## src/rtl/keypad_scan_entry.sv

```systemverilog
// Keypad scanner with debounce and four-digit entry buffer.
//
// Drives one keypad row low at a time and senses the active-low columns. A key
// is accepted after DB_TICKS consecutive matching scan ticks. It is released
// after DB_TICKS consecutive all-high ticks. Each accepted key is shifted into
// a four-digit display buffer.
//
// Ports:
//   clk_i        system clock, all state on rising edge
//   rst_ni       asynchronous active-low reset
//   clr_i        synchronous clear of the digit buffer (all digits blank)
//   col_i[3:0]   keypad column sense, active-low, asynchronous
//   row_o[3:0]   keypad row drive, active-low, exactly one bit low
//   key_valid_o  one-cycle pulse per debounced key press
//   key_code_o   code of last accepted key (4*row + col)
//   digits_o     {d3,d2,d1,d0}, 5 bits each; bit 4 set = blank, bits 3:0 = hex
module keypad_scan_entry #(
  parameter int unsigned SCWIDTH  = 15,
  parameter int unsigned DB_TICKS = 4
) (
  input  logic        clk_i,
  input  logic        rst_ni,
  input  logic        clr_i,
  input  logic [3:0]  col_i,
  output logic [3:0]  row_o,
  output logic        key_valid_o,
  output logic [3:0]  key_code_o,
  output logic [19:0] digits_o
);

  localparam int unsigned PreW = SCWIDTH + 1;
  localparam int unsigned CntW = $clog2(DB_TICKS + 1);
  localparam logic [CntW-1:0] DbMax = CntW'(DB_TICKS);

  typedef enum logic [1:0] {StScan, StDebounce, StHeld} state_e;

  state_e            state_q, state_d;
  logic [3:0]        col_m_q, col_s_q;
  logic [PreW-1:0]   pre_q;
  logic              tick;
  logic [3:0]        row_q, row_d, row_rot;
  logic [3:0]        pat_q, pat_d;
  logic [1:0]        key_r_q, key_r_d, key_c_q, key_c_d;
  logic [CntW-1:0]   db_cnt_q, db_cnt_d, db_cnt_inc;
  logic [CntW-1:0]   rel_cnt_q, rel_cnt_d, rel_cnt_inc;
  logic              accept;
  logic              col_one_low;
  logic [3:0]        key_code;
  logic              key_valid_q;
  logic [3:0]        key_code_q;
  logic [19:0]       digits_q;

  // Index of the (single) low bit in an active-low one-hot vector.
  function automatic logic [1:0] low_idx(input logic [3:0] v);
    logic [1:0] idx;
    idx = '0;
    for (int i = 0; i < 4; i++) begin
      if (!v[i]) idx = 2'(i);
    end
    return idx;
  endfunction

  assign tick        = &pre_q;
  assign row_rot     = {row_q[2:0], row_q[3]};
  // Zero or several low columns (multi-key) are treated as no key.
  assign col_one_low = ($countones(~col_s_q) == 1);
  assign db_cnt_inc  = db_cnt_q + CntW'(1);
  assign rel_cnt_inc = rel_cnt_q + CntW'(1);
  assign key_code    = {key_r_q, key_c_q};

  // State register.
  always_ff @(posedge clk_i or negedge rst_ni) begin
    if (!rst_ni) begin
      state_q <= StScan;
    end else begin
      state_q <= state_d;
    end
  end

  // Next-state logic; every transition is gated by the scan tick.
  always_comb begin
    state_d = state_q;
    if (tick) begin
      case (state_q)
        StScan: begin
          if (col_one_low) state_d = StDebounce;
        end
        StDebounce: begin
          if (col_s_q != pat_q)       state_d = StScan;
          else if (db_cnt_inc == DbMax) state_d = StHeld;
        end
        StHeld: begin
          if (col_s_q == 4'b1111 && rel_cnt_inc == DbMax) state_d = StScan;
        end
        default: state_d = StScan;
      endcase
    end
  end

  // Datapath / output next-state logic.
  always_comb begin
    row_d     = row_q;
    pat_d     = pat_q;
    key_r_d   = key_r_q;
    key_c_d   = key_c_q;
    db_cnt_d  = db_cnt_q;
    rel_cnt_d = rel_cnt_q;
    accept    = 1'b0;
    if (tick) begin
      case (state_q)
        StScan: begin
          if (col_one_low) begin
            // Row stays put so the same key keeps being sensed.
            pat_d    = col_s_q;
            key_r_d  = low_idx(row_q);
            key_c_d  = low_idx(col_s_q);
            db_cnt_d = '0;
          end else begin
            row_d = row_rot;
          end
        end
        StDebounce: begin
          if (col_s_q != pat_q) begin
            row_d = row_rot;
          end else begin
            db_cnt_d = db_cnt_inc;
            if (db_cnt_inc == DbMax) begin
              accept    = 1'b1;
              rel_cnt_d = '0;
            end
          end
        end
        StHeld: begin
          if (col_s_q == 4'b1111) begin
            rel_cnt_d = rel_cnt_inc;
            if (rel_cnt_inc == DbMax) row_d = row_rot;
          end else begin
            rel_cnt_d = '0;
          end
        end
        default: ;
      endcase
    end
  end

  always_ff @(posedge clk_i or negedge rst_ni) begin
    if (!rst_ni) begin
      col_m_q     <= 4'b1111;
      col_s_q     <= 4'b1111;
      pre_q       <= '0;
      row_q       <= 4'b1110;
      pat_q       <= 4'b1111;
      key_r_q     <= '0;
      key_c_q     <= '0;
      db_cnt_q    <= '0;
      rel_cnt_q   <= '0;
      key_valid_q <= 1'b0;
      key_code_q  <= '0;
      digits_q    <= 20'hFFFFF;
    end else begin
      col_m_q     <= col_i;
      col_s_q     <= col_m_q;
      pre_q       <= pre_q + PreW'(1);
      row_q       <= row_d;
      pat_q       <= pat_d;
      key_r_q     <= key_r_d;
      key_c_q     <= key_c_d;
      db_cnt_q    <= db_cnt_d;
      rel_cnt_q   <= rel_cnt_d;
      key_valid_q <= accept;
      if (accept) key_code_q <= key_code;
      // Clear wins over a simultaneous accept.
      if (clr_i) begin
        digits_q <= 20'hFFFFF;
      end else if (accept) begin
        digits_q <= {digits_q[14:0], 1'b0, key_code};
      end
    end
  end

  assign row_o       = row_q;
  assign key_valid_o = key_valid_q;
  assign key_code_o  = key_code_q;
  assign digits_o    = digits_q;

endmodule
```

## config.mk

```make
export PLATFORM = asap7
export DESIGN_NAME = keypad_scan_entry
export DESIGN_NICKNAME = d
export VERILOG_FILES = /design/src/rtl/keypad_scan_entry.sv
export SDC_FILE = /design/constraint.sdc
export NUM_CORES = 1
export LEC_CHECK = 0
export BUFFER_PORTS_ARGS = -buffer_cell BUFx3_ASAP7_75t_R
export CORE_MARGIN = 1
export CORE_UTILIZATION = 55
export CORNER = BC
export CTS_CLUSTER_DIAMETER = 8
export DETAILED_ROUTE_END_ITERATION = 16
export GPL_TIMING_DRIVEN = 0
export PLACE_DENSITY_LB_ADDON = 0.3
export SETUP_SLACK_MARGIN = 10.0
export SYNTH_ARGS = -nofsm -noshare
export SYNTH_HDL_FRONTEND = slang
export SYNTH_SLANG_ARGS = --single-unit
```

## constraint.sdc

```tcl
# times in ps, capacitances in fF
create_clock -name clk_i -period 300 [get_ports clk_i]
set_input_delay 30 -clock clk_i [delete_from_list [all_inputs] [get_ports clk_i]]
set_output_delay 30 -clock clk_i [all_outputs]
set_load 0.5 [all_outputs]
```

==> impl_metrics.ini, run 1 <==
[synthesis]
synth_seq_cells = 69
ys_seq_area_frac = 0.5151
syn_area_per_cell_sq_um = 0.1544
ys_types = 34
synthCells = 329
synthFlopType = DFFASRHQNx1
synth_warnings = 1
syn_area_sq_um = 50.78
async_flop_share = 1.000

[setup_path]
timing.critical_path.buf_inv = 4
cp_cell_sequence = BUFx6f > OR5x1 > BUFx3 > OR3x2 > OR2x2 > BUFx6f > NOR2x1 > BUFx3 > OA21x2
path_class = reg -> reg
path_max_fanout = 10
crit_path_start_kind = flip-flop
critical_path_required_ps = 334
critPathMaxStageDelay_ps = 50
crit_path_end_kind = flip-flop
cpMaxStageDelayCell = DFFASRHQNx1
crit_family = simple AND/OR/NAND/NOR gates
worstPathArrival_ps = 287

[final_layout]
drive_gt1_frac = 0.3377
area_delta_synth_final_pct = 21.10
fin_nets = 461
n_antenna_cell = 0

[timing]
slew_headroom = 0.3506
skew_ps = 4.463
hold_viol_final = 0
fin_crit_ps = 253.0
tightest_slew_ps = 207.8
slew_violations = 0
fin_setup_tns_ps = 0
setup_slack_ps = 47.00
setup_violations = 0
grt_setup_unrepaired = false
fin_crit_sh = 0.8433
fmax_mhz = 3953

[place]
place_congestion = 0.5055
numPortBuffers = 34
place_ws_ps = 54.14
post-dp-hpwl_um = 594

[outcome]
status = complete, no violations

[floorplan]
die_area_sq_um = 134.7
ioPinCount = 36
row_count = 35
die_y_um = 11.61
initial_core_util = 0.5622
chipWidth_um = 11.61
core_sq_um = 90.32

[clock_tree]
postCtsResizedCells = 0
cts.clk_slew.worst_paths_ps = 26
cts_made_buffers = 9
clock_latency_ps = 48
cts_htree_levels = 3
cts_setup_buffers = 0
cts_root_buf = BUFx2
clockBufferDepth = 2
cts.sinks = 69
cts_tree = done

[routing]
wire_per_inst_um = 1.544
drcViolationCount = 0
routed_wl_um = 817
drtAntennaViolNets = 0
viasPerCell = 6.195
vias = 3277
dr.pass1.iters = 3
drt_iter0_markers = 77

[power_and_ir_drop]
ir_drop_mv = 3.049
p_leak_nw = 35.15
p_total_w = 0.0005386
p_per_area_nw_per_um2 = 8757

[global_route]
grt_overflow = 0
grt_pass1_vias = 3159
grt_max_degree = 70
grt_usage = 0.07794
grt_pass1_wl_um = 1391

[min_path]
hold_path.class = in -> reg

[flow_run]
drv_cap = 0
synthesized netlist by cell type, drive strengths merged, types with 9 or more instances:
| master | count | share of area |
|---|---|---|
| NAND2 | 21 | 0.036 |
| AND2 | 9 | 0.016 |
| BUF | 19 | 0.040 |
| XOR2 | 14 | 0.044 |
| OA21 | 30 | 0.060 |
| INV | 49 | 0.042 |
| OR3 | 28 | 0.049 |
| OAI21 | 10 | 0.023 |
| AO21 | 13 | 0.024 |
| DFFASRHQN | 69 | 0.52 |
| OR4 | 14 | 0.028 |
final timing paths:
check / from / slack (ps) / endpoint / depth (start not counted)
worst max-delay path: pre_q[0] / 47 / digits_o[8] / 9
worst min-delay path: col_i[1] / 2 / col_m_q[1] / 3
worst max register to register: pre_q[0] / 47 / digits_o[8] / 9
worst min register to register: col_m_q[0] / 32 / col_s_q[0] / 1
max in group asynchronous: rst_ni / 202 / pat_q[0] / 1
min in group asynchronous: rst_ni / 4 / key_valid_o / 1
sequential cells by signal, summed over array words and instances, names as in the netlist:
signal	flops
key_valid_o	1
col_m_q	4
db_cnt_q	3
key_c_q	2
key_r_q	2
col_s_q	4
key_code_o	4
pre_q	16
state_q	2
digits_o	20
pat_q	4
rel_cnt_q	3
row_o	4
cell families after synthesis:
group | share of synthesized area
AO/OA/AOI/OAI | 0.1570
other | 0.0008613
buffers and inverters | 0.08211
XOR/XNOR | 0.05369
AND/OR/NAND/NOR | 0.1912
flip-flops | 0.5151
cells in the final DEF, fill, tap and decap left out, types with 5 or more instances in the layout:
cell         synthesis  layout
OR2x2                8       8
NAND2x1             21      21
TIEHIx1              1      69
OA21x2              30      30
INVx1               49      49
BUFx3                3      37
BUFx6f               5       5
NOR2x1               8       8
OAI21x1             10      10
AO21x1               9       9
AND2x2               9       9
XOR2x2              14      14
AOI21x1              7       7
OR3x1               26      26
OR5x1                7       7
DFFASRHQNx1         69      69
BUFx2                9      30
OR4x1               14      14
power by group:
part | internal, W | switching (W)
combinational | 0.0000116 | 0.0000262
clock | 0.000136 | 0.000130
sequential | 0.000234 | 0.000000978
per-layer routing:
layer,part of all wire,wire [um],global-route usage,vias to the layer above
M1,-,-,-,1277
M2,0.36,294,0.1723,1812
M3,0.53,436,0.1620,166
M4,0.082,67,0.02542,22
M5,0.023,19,0.02296,0
M6,0,0,0,0
M7,0,0,0,-
cell type report:
type	count	area [sq um]
fill	494	28.82
sequential	69	26.16
multi-input combinational	191	20.41
timing repair buffer	46	3.849
tie	69	3.018
inverter	49	2.143
tap	70	2.041
buffer	19	2.027
clock buffer	13	1.589
clock inverter	3	0.2624
timing repair:
action	4_1_cts	5_1_grt
endpoints found under the setup margin	0	0
hold endpoints to repair	4	6
hold buffers	8	4
stage by stage:
| stage | util | cells | hold slack, ps | area [sq um] |
|---|---|---|---|---|
| finish | 0.6809 | 529 | 2.091 | 61.50 |
| global route | 0.6809 | 529 | -0.3308 | 61.50 |
| CTS | 0.6776 | 525 | 1.091 | 61.21 |
| detailed placement | 0.6507 | 501 | 30.22 | 58.77 |
| global placement | 0.6507 | 501 | 30.19 | 58.77 |
| floorplan | - | 397 | 4.208 | 53.76 |
worst reg2reg max path, delay by kind of cell (launching register included):
| kind | cells | stage delay [ps] |
|---|---|---|
| flops | 1 | 50 |
| compound gates | 1 | 21 |
| simple gates | 4 | 94 |
| buf+inv | 4 | 76 |
Note: power is estimated with default switching activity, not from simulation.
==> inputs of run 2 (changes only) <==
clock period = 245 ps   (was 300 ps; I/O delays follow)
==> run 2 against run 1 <==
  * The run now ends with negative hold slack unresolved
  * Sequential power is 22% higher
  * Non-clock buffer count is 12 higher
  * Clock skew is 0.22 ps lower
  * Fmax is 9.0% higher
  * First-iteration DRC count is 29% higher
  * Utilization is 1.5 points higher
  * Worst setup slack worse by 34 ps
  * Flip-flop and latch count stayed put
  * Cell area is 2.3% higher
  * Hold slack worse by 5.1 ps
  * Critical path type unchanged
  * Highest routed layer unchanged
==> impl_metrics.ini, run 2 (synthesis gave the netlist of run 1 again) <==
[global_route]
grt_overflow = 0
grt_max_degree = 70
grt_pass1_vias = 3194
grt_pass1_wl_um = 1414
grt_usage = 0.07946

[final_layout]
fin_nets = 473
largest_reg_flops = 20
seq_area_sq_um = 26.16
fin_cells = 541
fillers = 497
multi_input_area_sq_um = 20.54
final_cell_mix = 69 x DFFASRHQNx1, 69 x TIEHIx1, 49 x INVx1
area_delta_synth_final_pct = 23.86
drive_gt1_frac = 0.3609
n_antenna_cell = 0
final_util = 0.6964

[place]
numPortBuffers = 34
place_congestion = 0.5055
post-dp-hpwl_um = 594
dp_cells = 501

[floorplan]
core_sq_um = 90.32
row_count = 35
ioPinCount = 36
die_y_um = 11.61
initial_core_util = 0.5622
die_area_sq_um = 134.7
chipWidth_um = 11.61

[power_and_ir_drop]
p_leak_nw = 37.38
switching_power_w = 0.0001917
p_seq_frac = 0.435
power.internal_w = 0.0004683
p_total_w = 0.0006600
swShare = 0.2904
ir_drop_mv = 3.809
power_frac_clock = 0.492
p_per_area_nw_per_um2 = 10490
p_comb_frac = 0.073

[routing]
wirelength_m2_um = 302
wire_per_inst_um = 1.545
vias = 3355
dr.pass1.iters = 3
dr_wl_m3_um = 444
drtAntennaViolNets = 0
viasPerCell = 6.201
m4_length_um = 67
drt_iter0_markers = 99
drcViolationCount = 0
routed_wl_um = 836

[timing]
tightest_slew_ps = 212.7
fmax_mhz = 4307
holdWs_ps = -2.973
skew_ps = 4.239
slew_headroom = 0.3352
fin_setup_tns_ps = 0
fin_crit_ps = 232.2
grt_setup_unrepaired = true
slew_violations = 0
setup_violations = 0
hold_viol_final = 1
fin_crit_sh = 0.9476

[clock_tree]
cts.clk_slew.worst_paths_ps = 26
cts_tree = done
clock_latency_ps = 48
cts_htree_levels = 3
cts_root_buf = BUFx2
cts.sinks = 69
clockBufferDepth = 2
cts_made_buffers = 9

[setup_path]
crit_path_end_kind = flip-flop
crit_path_start_kind = flip-flop
critPathMaxStageDelay_ps = 49
crit_top_cell = BUFx6f
cpMaxStageDelayCell = DFFASRHQNx1
worstPathArrival_ps = 266
path_class = reg -> reg
critical_path_required_ps = 279
cp_cell_sequence = BUFx6f > OR5x1 > BUFx3 > OR3x2 > OR2x2 > BUFx6f > OR3x1 > BUFx6f > AOI21x1
path_max_fanout = 8

[flow_run]
drv_cap = 0

[outcome]
violations = negative hold slack
status = complete, but fails checks

[min_path]
hold_path.class = in -> async
[run 2: power by group through the flow]
stage                     clock, W  sequential, W  combinational [W]
after floorplan                  0       0.000297          0.0000281
after detailed placement         0       0.000297          0.0000419
after global placement           0       0.000297          0.0000415
after CTS                 0.000327       0.000287          0.0000473
after global routing      0.000341       0.000287          0.0000508
final                     0.000325       0.000287          0.0000480
[run 2: critical path, delay by kind of cell, from the launching register on]
kind | cells | cell delay [ps]
buffers and inverters | 4 | 64
flip-flops | 1 | 49
AND/OR/NAND/NOR | 4 | 93
AO/OA/AOI/OAI | 1 | 9
[run 2: layout make-up]
type                            instances  area share
Clock buffer                           13     0.02527
Sequential cell                        69      0.4159
Inverter                               49     0.03408
Clock inverter                          3    0.004172
Tap cell                               70     0.03245
Buffer                                 19     0.03500
Multi-Input combinational cell        191      0.3266
Timing Repair Buffer                   58     0.07858
Tie cell                               69     0.04798
[run 2: final timing paths]
path,from,endpoint,slack [ps],cells past startpoint
hold / removal,rst_ni,key_valid_o,-3,1
min in group clk_i,col_i[3],col_m_q[3],8,4
setup reg to reg,pre_q[0],pat_q[2],13,9
setup / recovery,pre_q[0],pat_q[2],13,9
hold reg to reg,col_m_q[0],col_s_q[0],31,1
max in group asynchronous,rst_ni,col_m_q[0],151,1
[run 2: timing repair]
item / CTS / global route
endpoints found under the hold margin: 8 / 0
resized for setup: 5 / 6
pin swaps: 1 / 3
setup endpoints to repair: 38 / 24
hold buffers: 13 / 0
cloned: 0 / 1
setup buffers: 5 / 5
[run 2: stage by stage]
step,cell area [sq um],setup WS [ps]
2_1_floorplan,53.76,11.60
3_3_place_gp,58.77,0.8005
3_5_place_dp,58.77,-0.8610
4_1_cts,62.20,10.50
5_1_grt,62.90,8.165
6_report,62.90,12.83
[run 2: metal layers]
| metal | up-vias | part of all wire | global-route usage |
|---|---|---|---|
| M2 | 1853 | 0.36 | 0.1759 |
| M5 | 0 | 0.026 | 0.02296 |
| M7 | - | 0 | 0 |
| M6 | 0 | 0 | 0 |
| M1 | 1301 | - | - |
| M3 | 178 | 0.53 | 0.1659 |
| M4 | 23 | 0.080 | 0.02513 |
==> inputs of run 3 (changes only) <==
CORE_ASPECT_RATIO = 1.75   (was not set)
==> run 3 against run 2 <==
  * The run now ends clean
  * Critical endpoint is now row_o[1]
  * Power down 0.18%
  * Critical path depth unchanged
  * Sequential share of layout area about the same
  * Utilization up 0.32 points
  * Die area up 1.1%
  * Register-to-register slack about the same
  * Flip-flop and latch count unchanged
  * Sequential power about the same
==> impl_metrics.ini, run 3 (synthesis gave the netlist of run 1 again) <==
[clock_tree]
cts_htree_levels = 3
clock_latency_ps = 47
cts_made_buffers = 9
cts.clk_slew.worst_paths_ps = 17
clockBufferDepth = 2
cts.sinks = 69
cts_tree = done
cts_root_buf = BUFx4

[timing]
fin_setup_tns_ps = 0
skew_ps = 3.302
fin_crit_sh = 0.9484
grt_setup_unrepaired = true
fmax_mhz = 4304
slew_headroom = 0.4181
slew_violations = 0
tightest_slew_ps = 186.2
hold_viol_final = 0
setup_violations = 0
fin_crit_ps = 232.4
holdWs_ps = 8.281

[setup_path]
crit_path_start_kind = flip-flop
path_class = reg -> reg
path_max_fanout = 10
reg2reg_from = pre_q[0]
r2r-end = row_o[1]
critical_path_required_ps = 288
worstPathArrival_ps = 275
r2r_setup_slack_ps = 13
reg2reg_depth = 9
crit_path_end_kind = flip-flop

[floorplan]
row_count = 46
initial_core_util = 0.5651
ioPinCount = 36
core_sq_um = 89.87
chipWidth_um = 9.263
die_y_um = 14.71
die_area_sq_um = 136.3

[global_route]
grt_usage = 0.08075
grt_max_degree = 70
grt_pass1_vias = 3264
grt_pass1_wl_um = 1403
grt_overflow = 0

[place]
numPortBuffers = 34
placed_area_sq_um = 59.41
dp_cells = 523
place_congestion = 0.5589
post-dp-hpwl_um = 616.1

[final_layout]
multi_input_area_sq_um = 20.48
fin_cells = 557
final_cell_mix = 69 x DFFASRHQNx1, 69 x TIEHIx1, 49 x INVx1
n_antenna_cell = 0
largest_reg_flops = 20
final_cell_area_sq_um = 62.87
drive_gt1_frac = 0.3505
seq_area_sq_um = 26.16
fin_nets = 467
fillers = 453
area_delta_synth_final_pct = 23.80

[power_and_ir_drop]
p_total_w = 0.0006588
p_per_area_nw_per_um2 = 10480
ir_drop_mv = 3.321
p_leak_nw = 36.25

[routing]
viasPerCell = 5.853
vias = 3260
drt_iter0_markers = 42
drcViolationCount = 0
wire_per_inst_um = 1.488
drtAntennaViolNets = 0
routed_wl_um = 829
dr.pass1.iters = 3

[min_path]
hold_path.class = in -> async

[flow_run]
drv_cap = 0

[outcome]
status = complete, no violations
-- run 3: changes by cell type in the layout (fill, tap and decap cells not counted) --
cell / previous run / this run
INVx4: 3 / 1
BUFx3: 47 / 41
INVx3: 0 / 1
NOR2x1: 6 / 7
BUFx4: 0 / 9
BUFx6f: 9 / 7
BUFx12: 4 / 2
BUFx2: 29 / 23
BUFx4f: 0 / 1
BUFx8: 0 / 1
NOR2x2: 2 / 1
-- run 3: worst max path at each step --
stage                    to  slack, ps  startpoint
2_1_floorplan  digits_o[10]         12    pre_q[0]
3_3_place_gp    digits_o[8]        0.8    pre_q[0]
3_5_place_dp    digits_o[6]         -2    pre_q[0]
4_1_cts         digits_o[6]         10  col_s_q[2]
5_1_grt            row_o[1]          9    pre_q[0]
6_report           row_o[1]         13    pre_q[0]
-- run 3: cell type report --
| cell class | instances | share of cell area |
|---|---|---|
| clock inverter | 2 | 0.002551 |
| multi-input combinational | 191 | 0.3258 |
| sequential | 69 | 0.4160 |
| buffer | 19 | 0.03432 |
| clock buffer | 14 | 0.02713 |
| tap | 92 | 0.04267 |
| tie | 69 | 0.04801 |
| inverter | 49 | 0.03409 |
| timing repair buffer | 52 | 0.06934 |
-- run 3: repair_timing --
item	in CTS	in global routing
hold buffers	13	0
endpoints found under the hold margin	6	0
gates resized for setup	4	2
setup buffers	4	1
endpoints found under the setup margin	38	11
pin swaps	1	1
-- run 3: critical path: stages, from the launching register on --
cell,delay (ps)
DFFASRHQNx1,47
BUFx6f,17
OR5x1,26
BUFx3,15
OR3x2,27
OR2x2,18
BUFx6f,16
BUFx12f,16
OR5x1,30
OA21x2,14
-- run 3: through the flow --
stage	worst slack [ps]	utilization
floorplan	11.60	-
global placement	0.7608	0.6611
detailed placement	-1.589	0.6611
CTS	10.45	0.6981
global route	9.210	0.6995
finish	12.64	0.6995
-- run 3: per-layer routing --
metal,track usage,vias to the layer above,routed length (um)
M7,0,-,0
M6,0,0,0
M5,0.03653,0,32
M4,0.02748,33,62
M3,0.1880,156,474
M2,0.1395,1782,260
M1,-,1289,-
-- run 3: power by group --
part           internal [W]  total (W)  switching, W
registers          0.000288   0.000289    0.00000125
clock network      0.000175   0.000323      0.000148
logic             0.0000145  0.0000469     0.0000324
